--- src/rtl/fb_fill_writer_pkg.sv ---
// Shared framebuffer definitions: raster geometry defaults, fill FSM encoding,
// command payload layout and the SRAM pixel word format.
package fb_fill_writer_pkg;

    localparam int unsigned H_ACTIVE_DEF = 800;
    localparam int unsigned V_ACTIVE_DEF = 600;
    localparam int unsigned ADDR_W_DEF   = 20;

    localparam int unsigned COORD_W = 12;  // command coordinate width
    localparam int unsigned CLIP_W  = 13;  // clip arithmetic width (x+w never overflows)
    localparam int unsigned COLOR_W = 24;
    localparam int unsigned DATA_W  = 32;

    typedef enum logic [1:0] {
        ST_IDLE  = 2'd0,
        ST_SETUP = 2'd1,
        ST_FILL  = 2'd2,
        ST_FIN   = 2'd3
    } fill_state_t;

    typedef struct packed {
        logic [COORD_W-1:0] x;
        logic [COORD_W-1:0] y;
        logic [COORD_W-1:0] w;
        logic [COORD_W-1:0] h;
        logic [COLOR_W-1:0] color;
    } fill_cmd_t;

    // {pad, R, G, B} word as stored in the SRAM
    function automatic logic [DATA_W-1:0] pixel_word(input logic [COLOR_W-1:0] color);
        return {8'h00, color};
    endfunction

endpackage

--- src/rtl/fb_addr_step.sv ---
// Row/column walker for a clipped rectangle.
// Ports: load (latch origin, clip limits, start address), step (advance one
// pixel row-major), addr (registered current pixel address), last_c (current
// pixel is the final one of the rectangle).
module fb_addr_step
    import fb_fill_writer_pkg::*;
#(
    parameter int unsigned H_ACTIVE = H_ACTIVE_DEF,
    parameter int unsigned ADDR_W   = ADDR_W_DEF
) (
    input  logic              clk,
    input  logic              rst,
    input  logic              load,
    input  logic              step,
    input  logic [CLIP_W-1:0] x0,
    input  logic [CLIP_W-1:0] y0,
    input  logic [CLIP_W-1:0] xe,
    input  logic [CLIP_W-1:0] ye,
    input  logic [ADDR_W-1:0] start_addr,
    output logic [ADDR_W-1:0] addr,
    output logic              last_c
);

    logic [CLIP_W-1:0] col_q, row_q, x0_q, xe_q, ye_q;
    logic [ADDR_W-1:0] row_base_q;
    logic              col_last_c, row_last_c;

    assign col_last_c = (CLIP_W'(col_q + CLIP_W'(1)) == xe_q);
    assign row_last_c = (CLIP_W'(row_q + CLIP_W'(1)) == ye_q);
    assign last_c     = col_last_c && row_last_c;

    // Column increments address by one; row wrap jumps to next row base.
    always_ff @(posedge clk or posedge rst) begin
        if (rst) begin
            col_q      <= '0;
            row_q      <= '0;
            x0_q       <= '0;
            xe_q       <= '0;
            ye_q       <= '0;
            row_base_q <= '0;
            addr       <= '0;
        end else if (load) begin
            col_q      <= x0;
            row_q      <= y0;
            x0_q       <= x0;
            xe_q       <= xe;
            ye_q       <= ye;
            row_base_q <= start_addr;
            addr       <= start_addr;
        end else if (step) begin
            if (col_last_c) begin
                col_q      <= x0_q;
                row_q      <= CLIP_W'(row_q + CLIP_W'(1));
                row_base_q <= ADDR_W'(row_base_q + ADDR_W'(H_ACTIVE));
                addr       <= ADDR_W'(row_base_q + ADDR_W'(H_ACTIVE));
            end else begin
                col_q <= CLIP_W'(col_q + CLIP_W'(1));
                addr  <= ADDR_W'(addr + ADDR_W'(1));
            end
        end
    end

endmodule

--- src/rtl/fb_fill_writer.sv ---
// Solid-rectangle fill engine: accepts a clipped fill command and writes one
// 32-bit pixel word per granted SRAM slot, row-major.
// Ports: cmd_* (command handshake and rectangle/colour), wr_grant (SRAM slot
// available), sram_wr_en/addr/data (write request held until granted),
// done (one-cycle completion pulse).
module fb_fill_writer
    import fb_fill_writer_pkg::*;
#(
    parameter int unsigned H_ACTIVE = H_ACTIVE_DEF,
    parameter int unsigned V_ACTIVE = V_ACTIVE_DEF,
    parameter int unsigned ADDR_W   = ADDR_W_DEF
) (
    input  logic               clk,
    input  logic               rst,
    input  logic               cmd_valid,
    output logic               cmd_ready,
    input  logic [COORD_W-1:0] cmd_x,
    input  logic [COORD_W-1:0] cmd_y,
    input  logic [COORD_W-1:0] cmd_w,
    input  logic [COORD_W-1:0] cmd_h,
    input  logic [COLOR_W-1:0] cmd_color,
    input  logic               wr_grant,
    output logic               sram_wr_en,
    output logic [ADDR_W-1:0]  sram_wr_addr,
    output logic [DATA_W-1:0]  sram_wr_data,
    output logic               done
);

    if (64'(H_ACTIVE) * 64'(V_ACTIVE) > (64'd1 << ADDR_W)) begin : g_addr_w_check
        $error("ADDR_W too narrow for H_ACTIVE*V_ACTIVE");
    end

    localparam logic [CLIP_W-1:0] H_LIM = CLIP_W'(H_ACTIVE);
    localparam logic [CLIP_W-1:0] V_LIM = CLIP_W'(V_ACTIVE);

    fill_state_t       state_q, state_d;
    fill_cmd_t         cmd_q;
    logic              accept_c, empty_c, step_c, last_c;
    logic [CLIP_W-1:0] x0_c, y0_c, xs_c, ys_c, xe_c, ye_c;
    logic [ADDR_W-1:0] start_addr_c;
    logic              ready_d, done_d, wr_en_d;

    assign accept_c = cmd_valid && cmd_ready;
    assign step_c   = sram_wr_en && wr_grant;

    // Clip against the active area in 13 bits.
    always_comb begin
        x0_c    = {1'b0, cmd_q.x};
        y0_c    = {1'b0, cmd_q.y};
        xs_c    = CLIP_W'(x0_c + {1'b0, cmd_q.w});
        ys_c    = CLIP_W'(y0_c + {1'b0, cmd_q.h});
        xe_c    = (xs_c > H_LIM) ? H_LIM : xs_c;
        ye_c    = (ys_c > V_LIM) ? V_LIM : ys_c;
        empty_c = (cmd_q.w == '0) || (cmd_q.h == '0) || (x0_c >= H_LIM) || (y0_c >= V_LIM);
    end

    // Start address y*H_ACTIVE + x as a constant shift-add.
    always_comb begin
        start_addr_c = ADDR_W'(cmd_q.x);
        for (int i = 0; i < 32; i++) begin
            if (H_ACTIVE[i]) begin
                start_addr_c = ADDR_W'(start_addr_c + (ADDR_W'(cmd_q.y) << i));
            end
        end
    end

    fb_addr_step #(
        .H_ACTIVE (H_ACTIVE),
        .ADDR_W   (ADDR_W)
    ) u_addr_step (
        .clk        (clk),
        .rst        (rst),
        .load       (state_q == ST_SETUP),
        .step       (step_c),
        .x0         (x0_c),
        .y0         (y0_c),
        .xe         (xe_c),
        .ye         (ye_c),
        .start_addr (start_addr_c),
        .addr       (sram_wr_addr),
        .last_c     (last_c)
    );

    // Next state and next registered outputs.
    always_comb begin
        state_d = state_q;
        case (state_q)
            ST_IDLE:  if (accept_c) state_d = ST_SETUP;
            ST_SETUP: state_d = empty_c ? ST_FIN : ST_FILL;
            ST_FILL:  if (step_c && last_c) state_d = ST_FIN;
            ST_FIN:   state_d = ST_IDLE;
            default:  state_d = ST_IDLE;
        endcase
        ready_d = (state_d == ST_IDLE);
        done_d  = (state_d == ST_FIN);
        wr_en_d = (state_d == ST_FILL);
    end

    always_ff @(posedge clk or posedge rst) begin
        if (rst) begin
            state_q      <= ST_IDLE;
            cmd_ready    <= 1'b1;
            done         <= 1'b0;
            sram_wr_en   <= 1'b0;
            sram_wr_data <= '0;
            cmd_q        <= '0;
        end else begin
            state_q    <= state_d;
            cmd_ready  <= ready_d;
            done       <= done_d;
            sram_wr_en <= wr_en_d;
            if (accept_c) begin
                cmd_q <= '{x: cmd_x, y: cmd_y, w: cmd_w, h: cmd_h, color: cmd_color};
            end
            if (state_q == ST_SETUP) begin
                sram_wr_data <= pixel_word(cmd_q.color);
            end
        end
    end

endmodule
--- config.mk ---
export PLATFORM = ihp-sg13g2
export DESIGN_NAME = fb_fill_writer
export DESIGN_NICKNAME = d
export VERILOG_FILES = /design/src/rtl/fb_fill_writer_pkg.sv /design/src/rtl/fb_addr_step.sv /design/src/rtl/fb_fill_writer.sv
export SDC_FILE = /design/constraint.sdc
export NUM_CORES = 1
export LEC_CHECK = 0
export BUFFER_PORTS_ARGS = -buffer_cell sg13g2_buf_1
export CAP_MARGIN = 15
export CORE_UTILIZATION = 30
export DETAILED_ROUTE_END_ITERATION = 8
export PLACE_DENSITY = 0.52
export SYNTH_ARGS = -nofsm -noshare
export SYNTH_HDL_FRONTEND = slang
export SYNTH_SLANG_ARGS = --single-unit
--- constraint.sdc ---
create_clock -name clk -period 4.6 [get_ports clk]
set_input_delay 0.46 -clock clk [delete_from_list [all_inputs] [get_ports clk]]
set_output_delay 0.46 -clock clk [all_outputs]
set_load 0.1 [all_outputs]
==> summary.txt, run 1 <==
Run status
  – Run status: finished, violations left
  – Failing checks: max-fanout violations

Route
  – WL final: 49,600 µm
  – Pre-antenna DRT Iters: 4
  – DRC violations left: 0
  – Mean routed wirelength per cell: 29.4 µm
  – Final antenna-violating net count: 0
  – Vias: 11,000
  – Vias/cell: 6.51
  – Initial drt markers: 620

Layout
  – Fraction of layout cells with a size suffix above 1: 3.32%
  – Ant diodes: 0
  – Net count, final: 1,760
  – P&R area growth vs syn: 9.77%

Power
  – Total Power Consumption: 10.1 mW
  – Leakage: 3300 nW
  – Clk pwr share: 15.6%
  – Switching pwr: 3.96 mW
  – Sequential power share: 39.3%
  – Worst vdd ir: 6.44 mV
  – Pwr per Cell Area: 400 nW/µm²
  – Sw Share: 39.0%
  – Internal power: 6.18 mW
  – Combinational share of power: 45.1%

GRT
  – Vias in the first global route: 11,400
  – GRT Total Usage: 6.64%
  – Antenna violations before repair: 0
  – First-pass GRT wire length: 76,600 µm
  – Gr ovfl total: 0
  – Largest net degree at the start of global routing: 17

Synth
  – Area leader, netlist: dfrbpq_1
  – Netlist cell types: 33
  – Ranking of synthesized cells by area: dfrbpq_1 42%, mux2_1 7.6%, o21ai_1 6.7%, xnor2_1 5.7%, nand2_1 4.1%
  – Mean instance size in the synthesized netlist: 15.3 µm²
  – Synth Cell Area: 23,100 µm²
  – Synth top area share: 42.2%
  – Most used DFF post-synth: dfrbpq_1
  – #FFs+latches synth: 199
  – Post-synthesis sequential area ratio: 42.2%
  – Synth warn: 1
  – Post-Synthesis Cells: 1,510

Clocking
  – H-tree depth: 5
  – Post-CTS Hold Fix Bufs: 0
  – TritonCTS Buffers: 49
  – Post-CTS Setup Bufs: 0
  – Post-cts sizing count: 0
  – CTS Buffer Depth: 3
  – Clk Latency, worst-skew pair: 390 ps
  – Clk sinks: 199
  – Clk slew on worst S/H paths: 30 ps
  – Clock Root Buffer: buf_8
  – CTS tree: done

Setup path
  – R2r endpoint: u_addr_step.addr[12]
  – WP buf/inv: 3
  – Slowest stage delay, CP: 270 ps
  – WP data required: 4850 ps
  – CP Cell Sequence: and4_1 > and4_1 > and3_1 > xnor2_1 > nor3_1 > nand4_1 > buf_1 > buf_1 > buf_1 > o21ai_1 > a21oi_1 > a21o_1 > o21ai_1
  – Worst R2R Start: u_addr_step.col_q[1]
  – R2R Setup Slk: 2200 ps
  – Startpoint Class: flop
  – Delay-heaviest family, CP: simple AND/OR/NAND/NOR gates
  – CP endpoint kind: flop
  – Arr. time, crit path: 2650 ps
  – Critical path class: flop to flop
  – Slowest-stage cell, CP: and4_1
  – Most frequent CP cell: buf_1
  – Cells on worst reg2reg path: 13
  – CP max FO: 8

Worst hold path
  – Hold path cells: 3
  – Worst Hold Class: input pin to flop
  – Hold Crit Start: cmd_y[11]
  – Hold Path End: cmd_q[59]

Timing
  – Setup TNS: 0 ps
  – Final worst path period need: 2400 ps
  – Final worst-path cycle share: 52.2%
  – Worst hold margin: 232 ps
  – RSZ-0062 raised after global routing: false
  – Slew Limit Fails: 0
  – Tightest Pin Transition: 463 ps
  – Slew Limit Headroom: 81.5%
  – FMAX: 416 MHz
  – Final setup margin: 2200 ps
  – Max Clock Skew: 6.50 ps
  – Final Setup Violations: 0
  – Fin. Hold Viols: 0
  – Pins over their fanout limit: 1

Floorplan
  – Core Box Area: 76,400 µm²
  – Row Count: 73
  – Die Wd: 312 µm
  – TAP cells: 0
  – # IOs: 131
  – Die Height: 312 µm
  – Starting Density: 30.2%
  – Die area: 97,600 µm²

Placement
  – Post-DP HPWL: 39,600 µm
  – GP Congestion: 0.534
  – PortBufs: 122
  – Post-Place Setup Slack: 2230 ps

Run
  – Max-cap viol count: 0
[cells in the mapped netlist (all sizes together), types with 2 or more instances]
library cell,number
nor3,54
or4,2
a221oi,20
a21oi,97
or3,4
nand2b,23
nor2,117
nand3b,9
dfrbpq,199
xnor2,91
a22oi,34
o21ai,171
or2,15
xor2,41
nand4,21
and3,8
nand2,130
inv,49
nor2b,19
mux2,97
nor4,20
nand3,43
and4,9
a21o,42
buf,151
and2,43
[through the flow]
stage                     util (%)  instance area [µm²]  std cells
final                         33.2                25300       1689
after global routing          33.2                25300       1689
after CTS                     33.2                25300       1689
after floorplan                  -                23100       1517
after global placement        31.1                23800       1633
after detailed placement      31.1                23800       1633
[worst register-to-register path, stage delays in order (launching register included)]
cell      delay, ps
dfrbpq_1        250
and4_1          250
and4_1          280
and3_1          180
xnor2_1          70
nor3_1          160
nand4_1         190
buf_1           190
buf_1           180
buf_1           180
o21ai_1          70
a21oi_1          90
a21o_1          120
o21ai_1          80
[logic make-up after synthesis]
group                  after synthesis  synth area share [%]
other                                1                0.0314
XOR/XNOR                           132                  8.30
AND/OR/NAND/NOR                    517                  19.4
multiplexers                        97                  7.62
buffers and inverters              200                  6.68
AO/OA/AOI/OAI                      364                  15.7
flip-flops                         199                  42.2
[state kept, by name, summed over array words and instances (netlist names)]
name / count
u_addr_step.x0_q: 12
cmd_ready: 1
u_addr_step.xe_q: 10
u_addr_step.row_base_q: 20
cmd_q: 72
u_addr_step.col_q: 13
sram_wr_en: 1
u_addr_step.addr: 20
done: 1
u_addr_step.row_q: 13
state_q: 2
u_addr_step.ye_q: 10
sram_wr_data: 24
[layout by cell type, fill, tap and decap left out, types with 43 or more instances in the layout]
cell type  instances
buf_1            267
dfrbpq_1         199
o21ai_1          171
nand2_1          130
nor2_1           114
mux2_1            97
a21oi_1           96
xnor2_1           91
inv_1             56
nor3_1            51
nand3_1           43
and2_1            43
[power groups by stage]
stage	registers [mW]	logic, mW	clock network, mW
global placement	4.02	4.54	0
global route	4.10	5.03	1.68
detailed placement	4.02	4.58	0
finish	3.99	4.57	1.58
floorplan	4.37	3.22	0
CTS	4.01	4.59	1.61
[final cells by class]
type | count | area (µm²)
inverter | 49 | 267
clock inverter | 7 | 38.1
fill | 5023 | 51100
multi-input combinational | 1110 | 11800
sequential | 199 | 9750
timing repair buffer | 267 | 1940
clock buffer | 49 | 1500
tie | 8 | 58.1
[routing by layer]
| layer | global-route usage (%) | wire (µm) | up-vias |
|---|---|---|---|
| Metal2 | 15.4 | 24500 | 5137 |
| Metal3 | 11.5 | 24000 | 183 |
| Metal1 | - | - | 5678 |
| Metal5 | 0 | 0 | - |
| Metal4 | 0 | 1090 | 0 |
[worst max path at each step]
| stage | startpoint | endpoint | slack (ps) | cells after the start |
|---|---|---|---|---|
| 2_1_floorplan | rst | cmd_q[0] | 560 | 1 |
| 3_3_place_gp | u_addr_step.col_q[1] | u_addr_step.addr[12] | 2300 | 13 |
| 3_5_place_dp | u_addr_step.col_q[1] | u_addr_step.addr[12] | 2230 | 13 |
| 4_1_cts | u_addr_step.col_q[1] | u_addr_step.addr[12] | 2210 | 13 |
| 5_1_grt | u_addr_step.col_q[1] | u_addr_step.addr[12] | 1990 | 13 |
| 6_report | u_addr_step.col_q[1] | u_addr_step.addr[12] | 2200 | 13 |
Note: power is estimated with default switching activity, not from simulation.
==> run 2, diff against run 1 <==
Settings changed: ABC_AREA from default to 1, PLACE_DENSITY 0.52 to 0.53.
Clock period 4.6 ns to 2.3 ns, I/O delays scaled along.
==> summary.txt, run 2 <==
Worst hold path
  – Worst Hold Class: input pin to flop (unchanged)
  – Hold path cells: 3 (unchanged)

Layout
  – Most flop-heavy register: cmd_q (unchanged)
  – Final core occ: 35.8% (was 33.2%)
  – Largest regs: cmd_q x72, sram_wr_data x24 (unchanged)
  – P&R area growth vs syn: 16.7% (was 9.77%)
  – Post-Layout Inst Area: 24,000 µm² (was 25,300 µm²)
  – Commonest non-fill, non-tap cells in the layout: 276 x buf_1, 190 x dfrbpq_1, 175 x inv_1, 152 x a21oi_1, 147 x nor2_1 (was 267 x buf_1, 199 x dfrbpq_1, 171 x o21ai_1, 130 x nand2_1, 114 x nor2_1)
  – Net count, final: 1,745 (was 1,760)
  – Ant diodes: 0 (unchanged)
  – Commonest non-fill, non-tap cell in the layout: buf_1 (unchanged)
  – Max reg flops: 72 (unchanged)
  – Fraction of layout cells with a size suffix above 1: 9.44% (was 3.32%)

Setup path
  – Critical Path Start: u_addr_step.col_q[0] (was u_addr_step.col_q[1])
  – Slowest-stage cell, CP: dfrbpq_2 (was and4_1)
  – R2R Setup Slk: 150 ps (was 2200 ps)
  – CP max FO: 8 (unchanged)
  – Cells on worst reg2reg path: 19 (was 13)
  – CP Cell Sequence: nand2_2 > nor3_2 > nand2_2 > nor2_2 > inv_2 > nor2_2 > inv_2 > nor2_2 > and2_2 > nand2_2 > nor2b_2 > nand2_1 > xor2_1 > nand3_1 > nor2_2 > buf_1 > nand2_1 > buf_4 > o21ai_1 (was and4_1 > and4_1 > and3_1 > xnor2_1 > nor3_1 > nand4_1 > buf_1 > buf_1 > buf_1 > o21ai_1 > a21oi_1 > a21o_1 > o21ai_1)
  – Crit path capture: u_addr_step.row_q[3] (was u_addr_step.addr[12])
  – WP data required: 2540 ps (was 4850 ps)
  – Slowest stage delay, CP: 190 ps (was 270 ps)
  – Most frequent CP cell: nor2_2 (was buf_1)
  – Critical path class: flop to flop (unchanged)
  – CP endpoint kind: flop (unchanged)
  – Worst R2R Start: u_addr_step.col_q[0] (was u_addr_step.col_q[1])
  – R2r endpoint: u_addr_step.row_q[3] (was u_addr_step.addr[12])
  – Arr. time, crit path: 2390 ps (was 2650 ps)
  – Startpoint Class: flop (unchanged)

Floorplan
  – Starting Density: 30.6% (was 30.2%)
  – Core Box Area: 67,100 µm² (was 76,400 µm²)
  – Die Wd: 297 µm (was 312 µm)
  – Die area: 88,100 µm² (was 97,600 µm²)
  – Row Count: 68 (was 73)
  – TAP cells: 0 (unchanged)
  – # IOs: 131 (unchanged)
  – Die Height: 297 µm (was 312 µm)

Power
  – Leakage: 2810 nW (was 3300 nW)
  – Internal power: 11.6 mW (was 6.18 mW)
  – Clk pwr share: 16.9% (was 15.6%)
  – Sw Share: 38.3% (was 39.0%)
  – Combinational share of power: 44.3% (was 45.1%)
  – Pwr per Cell Area: 784 nW/µm² (was 400 nW/µm²)
  – Worst vdd ir: 28.4 mV (was 6.44 mV)
  – Switching pwr: 7.20 mW (was 3.96 mW)
  – Sequential power share: 38.9% (was 39.3%)

Route
  – Vias: 9,680 (was 11,000)
  – Final antenna-violating net count: 0 (unchanged)
  – Vias/cell: 5.78 (was 6.51)
  – Initial drt markers: 327 (was 620)
  – Mean routed wirelength per cell: 26.3 µm (was 29.4 µm)
  – WL final: 44,000 µm (was 49,600 µm)
  – DRC violations left: 0 (unchanged)
  – Pre-antenna DRT Iters: 4 (unchanged)

Timing
  – RSZ-0062 raised after global routing: true (was false)
  – Final worst path period need: 2150 ps (was 2400 ps)
  – Max Clock Skew: 8.55 ps (was 6.50 ps)
  – Setup TNS: 0 ps (unchanged)
  – Final setup margin: 149 ps (was 2200 ps)
  – Tightest Pin Transition: 444 ps (was 463 ps)
  – Pins over their fanout limit: 1 (unchanged)
  – Final worst-path cycle share: 93.5% (was 52.2%)
  – FMAX: 465 MHz (was 416 MHz)
  – Slew Limit Fails: 0 (unchanged)
  – Fin. Hold Viols: 0 (unchanged)
  – Final Setup Violations: 0 (unchanged)
  – Slew Limit Headroom: 82.3% (was 81.5%)

Clocking
  – Clock Root Buffer: buf_8 (unchanged)
  – Clk Latency, worst-skew pair: 380 ps (was 390 ps)
  – CTS tree: done (unchanged)
  – Clk sinks: 199 (unchanged)
  – H-tree depth: 5 (unchanged)
  – Clk slew on worst S/H paths: 30 ps (about the same)
  – TritonCTS Buffers: 49 (unchanged)
  – CTS Buffer Depth: 3 (unchanged)

GRT
  – Grt Metal4 use: 0% (unchanged)
  – Gr ovfl total: 0 (unchanged)
  – First-pass GRT wire length: 67,300 µm (was 76,600 µm)
  – Metal3 Resource Use GR: 11.6% (was 11.5%)
  – Antenna violations before repair: 0 (unchanged)
  – Largest net degree at the start of global routing: 17 (unchanged)
  – Top Usage Layer GRT: Metal2 (unchanged)
  – Vias in the first global route: 10,200 (was 11,400)
  – Metal2 Track Usage GR: 14.5% (was 15.4%)
  – GRT Total Usage: 6.45% (was 6.64%)

Run status
  – Failing checks: max-fanout violations (unchanged)
  – Run status: finished, violations left (unchanged)

Placement
  – GP Congestion: 0.527 (was 0.534)
  – PortBufs: 122 (unchanged)
  – Area after DPL: 21,700 µm² (was 23,800 µm²)
  – Post-Place Setup Slack: 2.79 ps (was 2230 ps)
  – Post-DP HPWL: 35,000 µm (was 39,600 µm)

Synth
  – Post-Synthesis Cells: 1,372 (was 1,510)
  – Mean instance size in the synthesized netlist: 15.0 µm² (was 15.3 µm²)
  – Post-synthesis sequential area ratio: 47.4% (was 42.2%)
  – Area leader, netlist: dfrbpq_1 (unchanged)
  – Synth warn: 1 (unchanged)
  – Synth Cell Area: 20,600 µm² (was 23,100 µm²)
  – Netlist cell types: 38 (was 33)
  – Top post-synthesis cells by count: 199 x dfrbpq_1, 172 x inv_1, 158 x a21oi_1 (was 199 x dfrbpq_1, 171 x o21ai_1, 130 x nand2_1)
  – Most numerous cell in the Yosys netlist: dfrbpq_1 (unchanged)
  – Synth top area share: 47.4% (was 42.2%)
  – Most used DFF post-synth: dfrbpq_1 (unchanged)
  – Ranking of synthesized cells by area: dfrbpq_1 47%, a21oi_1 7.0%, xnor2_1 6.6%, nor2_1 5.2%, o21ai_1 4.9% (was dfrbpq_1 42%, mux2_1 7.6%, o21ai_1 6.7%, xnor2_1 5.7%, nand2_1 4.1%)
  – #FFs+latches synth: 199 (unchanged)

Run
  – Max-cap viol count: 0 (unchanged)
run 2: changes by cell type after synthesis, sizes merged, moves of 49 or more:
cell and delta:
mux2 -84, inv +133, nor2 +49, o21ai -59, a21oi +62, buf -74
run 2: timing repair:
item                                   4_1_cts  5_1_grt
gates cloned                                 0        0
setup buffers                                0       30
hold buffers                                14        6
gates resized for setup                      1       38
pin swaps                                    0       27
endpoints found under the hold margin       14        6
setup endpoints to repair                    3       68
run 2: metal layers:
layer | wire length (µm) | vias up
Metal5 | 0 | -
Metal3 | 21500 | 84
Metal1 | - | 5187
Metal4 | 280 | 0
Metal2 | 22200 | 4409
run 2: worst max-delay path: cells and delay by family (launching register included):
family | cells | cell delay (ps)
AOI/OAI and AO/OA | 1 | 110
xor gates and xnor gates | 1 | 120
buffers and inverters | 4 | 350
DFF | 1 | 190
and+or+nand+nor | 13 | 1250
run 2: cells by family after synthesis:
kind of cell	Yosys count	synth area share, %
XOR/XNOR	125	8.82
multiplexers	13	1.15
buffers and inverters	259	9.17
flip-flops	199	47.4
other	1	0.0353
AO/OA/AOI/OAI	334	15.5
AND/OR/NAND/NOR	441	18.0
run 2: power by group through the flow:
stage	registers, mW	clock network (mW)	logic, mW
floorplan	8.23	0	5.60
global placement	7.34	0	8.04
detailed placement	7.36	0	8.11
CTS	7.32	3.21	8.15
global route	7.44	3.35	9.22
finish	7.31	3.17	8.33
run 2: stage by stage:
step | std cells | hold WS [ps] | power, mW
global placement | 1568 | 278 | 15.4
finish | 1674 | 26.5 | 18.8
floorplan | 1379 | 267 | 13.8
global route | 1674 | 0.640 | 20.0
detailed placement | 1568 | 282 | 15.5
CTS | 1638 | 0.0611 | 18.7
run 2: area by class of cell:
cell class / count / area, µm²
timing repair buffer: 316 / 2610
clock buffer: 49 / 1500
sequential: 199 / 9770
inverter: 182 / 1030
multi-input combinational: 913 / 9000
fill: 4369 / 43100
tie: 8 / 58.1
clock inverter: 7 / 38.1
run 2: worst min-delay path by stage:
stage                                end                  from
finish                         cmd_q[31]              cmd_h[7]
global placement         sram_wr_data[9]              cmd_q[9]
CTS                             cmd_q[4]          cmd_color[4]
global route                   cmd_q[44]              cmd_w[8]
floorplan           u_addr_step.x0_q[11]  u_addr_step.x0_q[11]
detailed placement       sram_wr_data[9]              cmd_q[9]
==> run 3, diff against run 2 <==
==> constraint.sdc (replaced) <==
create_clock -name clk -period 2.3 [get_ports clk]
set_input_delay 0.115 -clock clk [delete_from_list [all_inputs] [get_ports clk]]
set_output_delay 0.115 -clock clk [all_outputs]
set_load 0.1 [all_outputs]
==> summary.txt, run 3 (synthesis results as in run 2) <==
Floorplan
  – Die Height: 297 µm (unchanged)
  – Row Count: 68 (unchanged)
  – Die area: 88,100 µm² (unchanged)
  – TAP cells: 0 (unchanged)
  – Starting Density: 30.6% (unchanged)
  – # IOs: 131 (unchanged)
  – Die Wd: 297 µm (unchanged)
  – Core Box Area: 67,100 µm² (unchanged)

Layout
  – Commonest non-fill, non-tap cells in the layout: 296 x buf_1, 190 x dfrbpq_1, 176 x inv_1, 149 x a21oi_1, 146 x nor2_1 (was 276 x buf_1, 190 x dfrbpq_1, 175 x inv_1, 152 x a21oi_1, 147 x nor2_1)
  – # fillers: 4,315 (was 4,369)
  – Max reg flops: 72 (unchanged)
  – Net count, final: 1,819 (was 1,745)
  – Largest regs: cmd_q x72, sram_wr_data x24 (unchanged)
  – Ant diodes: 0 (unchanged)
  – Final Non-Filler Cells: 1,748 (was 1,674)
  – Commonest non-fill, non-tap cell in the layout: buf_1 (unchanged)
  – Most flop-heavy register: cmd_q (unchanged)
  – P&R area growth vs syn: 21.6% (was 16.7%)
  – Fraction of layout cells with a size suffix above 1: 9.27% (was 9.44%)

Timing
  – Final Setup Violations: 0 (unchanged)
  – Slew Limit Headroom: 82.3% (about the same)
  – RSZ-0062 raised after global routing: true (unchanged)
  – Max Clock Skew: 17.8 ps (was 8.55 ps)
  – Final worst-path cycle share: 93.6% (was 93.5%)
  – FMAX: 464 MHz (was 465 MHz)
  – Setup TNS: 0 ps (unchanged)
  – Worst hold margin: 186 ps (was 26.5 ps)
  – Slew Limit Fails: 0 (unchanged)
  – Tightest Pin Transition: 444 ps (about the same)
  – Fin. Hold Viols: 0 (unchanged)
  – Pins over their fanout limit: 1 (unchanged)
  – Final worst path period need: 2150 ps (about the same)

Route
  – Pre-antenna DRT Iters: 4 (unchanged)
  – DR top layer: Metal4 (unchanged)
  – WL final: 45,200 µm (was 44,000 µm)
  – Metal4 Wirelength: 729 µm (was 280 µm)
  – Vias/cell: 5.77 (was 5.78)
  – Final antenna-violating net count: 0 (unchanged)
  – DRT Metal2 WL: 22,600 µm (was 22,200 µm)
  – DRC violations left: 0 (unchanged)
  – Initial drt markers: 360 (was 327)
  – Mean routed wirelength per cell: 25.9 µm (was 26.3 µm)
  – Detail Route Metal3 WL: 21,800 µm (was 21,500 µm)
  – Vias: 10,100 (was 9,680)

Setup path
  – Delay-heaviest family, CP: simple AND/OR/NAND/NOR gates (unchanged)
  – R2r endpoint: u_addr_step.addr[19] (was u_addr_step.row_q[3])
  – CP endpoint kind: flop (unchanged)
  – Startpoint Class: flop (unchanged)
  – Slowest stage delay, CP: 190 ps (about the same)
  – CP Cell Sequence: nand2_2 > nor2_2 > inv_2 > nor2_2 > inv_2 > nor2_2 > nand2_2 > nor2_2 > nand2_2 > nor2_2 > nand2_2 > nor2_2 > nand2_2 > nor2_2 > nand2_2 > nor2_2 > nand2_2 > nor2_2 > nand2_2 > nor2_2 > xor2_1 > nand2_1 > a21o_1 > a21oi_2 (was nand2_2 > nor3_2 > nand2_2 > nor2_2 > inv_2 > nor2_2 > inv_2 > nor2_2 > and2_2 > nand2_2 > nor2b_2 > nand2_1 > xor2_1 > nand3_1 > nor2_2 > buf_1 > nand2_1 > buf_4 > o21ai_1)
  – R2R Setup Slk: 150 ps (about the same)
  – WP buf/inv: 2 (was 4)
  – CP max FO: 3 (was 8)
  – Slowest-stage cell, CP: dfrbpq_2 (unchanged)
  – Worst R2R Start: u_addr_step.addr[0] (was u_addr_step.col_q[0])
  – Arr. time, crit path: 2410 ps (was 2390 ps)
  – Cells on worst reg2reg path: 24 (was 19)
  – Most frequent CP cell: nor2_2 (unchanged)
  – Critical path class: flop to flop (unchanged)
  – WP data required: 2560 ps (was 2540 ps)

Clocking
  – Clock Root Buffer: buf_8 (unchanged)
  – Clk Latency, worst-skew pair: 390 ps (was 380 ps)
  – H-tree depth: 5 (unchanged)
  – Clk slew on worst S/H paths: 30 ps (about the same)
  – TritonCTS Buffers: 49 (unchanged)
  – CTS tree: done (unchanged)
  – CTS Buffer Depth: 3 (unchanged)
  – Clk sinks: 199 (unchanged)

Power
  – Internal power: 11.7 mW (was 11.6 mW)
  – Worst vdd ir: 39.0 mV (was 28.4 mV)
  – Switching pwr: 7.23 mW (was 7.20 mW)
  – Sw Share: 38.3% (about the same)
  – Leakage: 2770 nW (was 2810 nW)
  – Sequential power share: 38.8% (was 38.9%)
  – Combinational share of power: 44.4% (was 44.3%)
  – Clk pwr share: 16.8% (was 16.9%)
  – Pwr per Cell Area: 755 nW/µm² (was 784 nW/µm²)

Run status
  – Failing checks: max-fanout violations (unchanged)
  – Run status: finished, violations left (unchanged)

Placement
  – PortBufs: 122 (unchanged)
  – GP Congestion: 0.531 (was 0.527)
  – Placed Cells: 1,563 (was 1,568)
  – Post-DP HPWL: 35,300 µm (was 35,000 µm)

GRT
  – First-pass GRT wire length: 70,000 µm (was 67,300 µm)
  – Vias in the first global route: 10,600 (was 10,200)
  – GRT Total Usage: 6.70% (was 6.45%)
  – Largest net degree at the start of global routing: 17 (unchanged)
  – Antenna violations before repair: 0 (unchanged)
  – Gr ovfl total: 0 (unchanged)

Worst hold path
  – Worst Hold Class: input pin to async pin (was input pin to flop)

Run
  – Max-cap viol count: 0 (unchanged)
-- run 3: worst max-delay path by stage --
stage                         start                   end  slack (ps)  depth (start not counted)
3_3_place_gp              cmd_q[49]   u_addr_step.ye_q[2]         -50                         17
2_1_floorplan   u_addr_step.addr[0]  u_addr_step.addr[19]         -80                         24
5_1_grt        u_addr_step.col_q[0]             cmd_ready         -70                         19
4_1_cts                   cmd_q[48]   u_addr_step.ye_q[0]          20                         17
6_report        u_addr_step.addr[0]  u_addr_step.addr[19]         150                         24
3_5_place_dp              cmd_q[49]   u_addr_step.ye_q[0]         -70                         17
-- run 3: power groups by stage --
stage          sequential, mW  clock [mW]  combinational (mW)
3_5_place_dp             7.35           0                8.11
6_report                 7.32        3.17                8.40
3_3_place_gp             7.34           0                8.04
5_1_grt                  7.45        3.37                9.33
4_1_cts                  7.32        3.21                8.23
2_1_floorplan            8.23           0                5.60
-- run 3: metal layers --
layer   global-route usage (%)  vias up
Metal1                       -     5341
Metal2                    15.3     4641
Metal3                    11.8      111
Metal4                       0        0
Metal5                       0        -
-- run 3: what timing repair did --
item | 4_1_cts | 5_1_grt
hold endpoints to repair | 74 | 0
endpoints found under the setup margin | 7 | 79
setup buffers | 0 | 57
hold buffers | 73 | 0
pin swaps | 0 | 39
resized for setup | 2 | 44
-- run 3: cell type report --
| class | instances | area (µm²) | area share [%] |
|---|---|---|---|
| timing repair buffer | 390 | 3590 | 14.4 |
| clock inverter | 7 | 38.1 | 0.152 |
| multi-input combinational | 913 | 9020 | 36.1 |
| tie | 8 | 58.1 | 0.232 |
| inverter | 182 | 1030 | 4.13 |
| clock buffer | 49 | 1500 | 6.01 |
| sequential | 199 | 9770 | 39.0 |
-- run 3: metrics by stage --
step                      instance area [µm²]  setup slack, ps  power (mW)  util [%]
after floorplan                         20600            -84.9        13.8         -
after global placement                  21700            -46.9        15.4      32.3
after detailed placement                21700            -67.4        15.5      32.3
after CTS                               24400             17.2        18.8      36.4
after global routing                    25000            -69.1        20.1      37.3
final                                   25000              146        18.9      37.3
-- run 3: worst reg2reg max path, stage by stage (launching register included) --
cell and delay, ps:
dfrbpq_2 190, nand2_2 70, nor2_2 80, inv_2 40, nor2_2 70, inv_2 40
nor2_2 90, nand2_2 80, nor2_2 80, nand2_2 70, nor2_2 80, nand2_2 60
nor2_2 100, nand2_2 70, nor2_2 90, nand2_2 80, nor2_2 90, nand2_2 70
nor2_2 80, nand2_2 70, nor2_2 70, xor2_1 110, nand2_1 70, a21o_1 120
a21oi_2 50
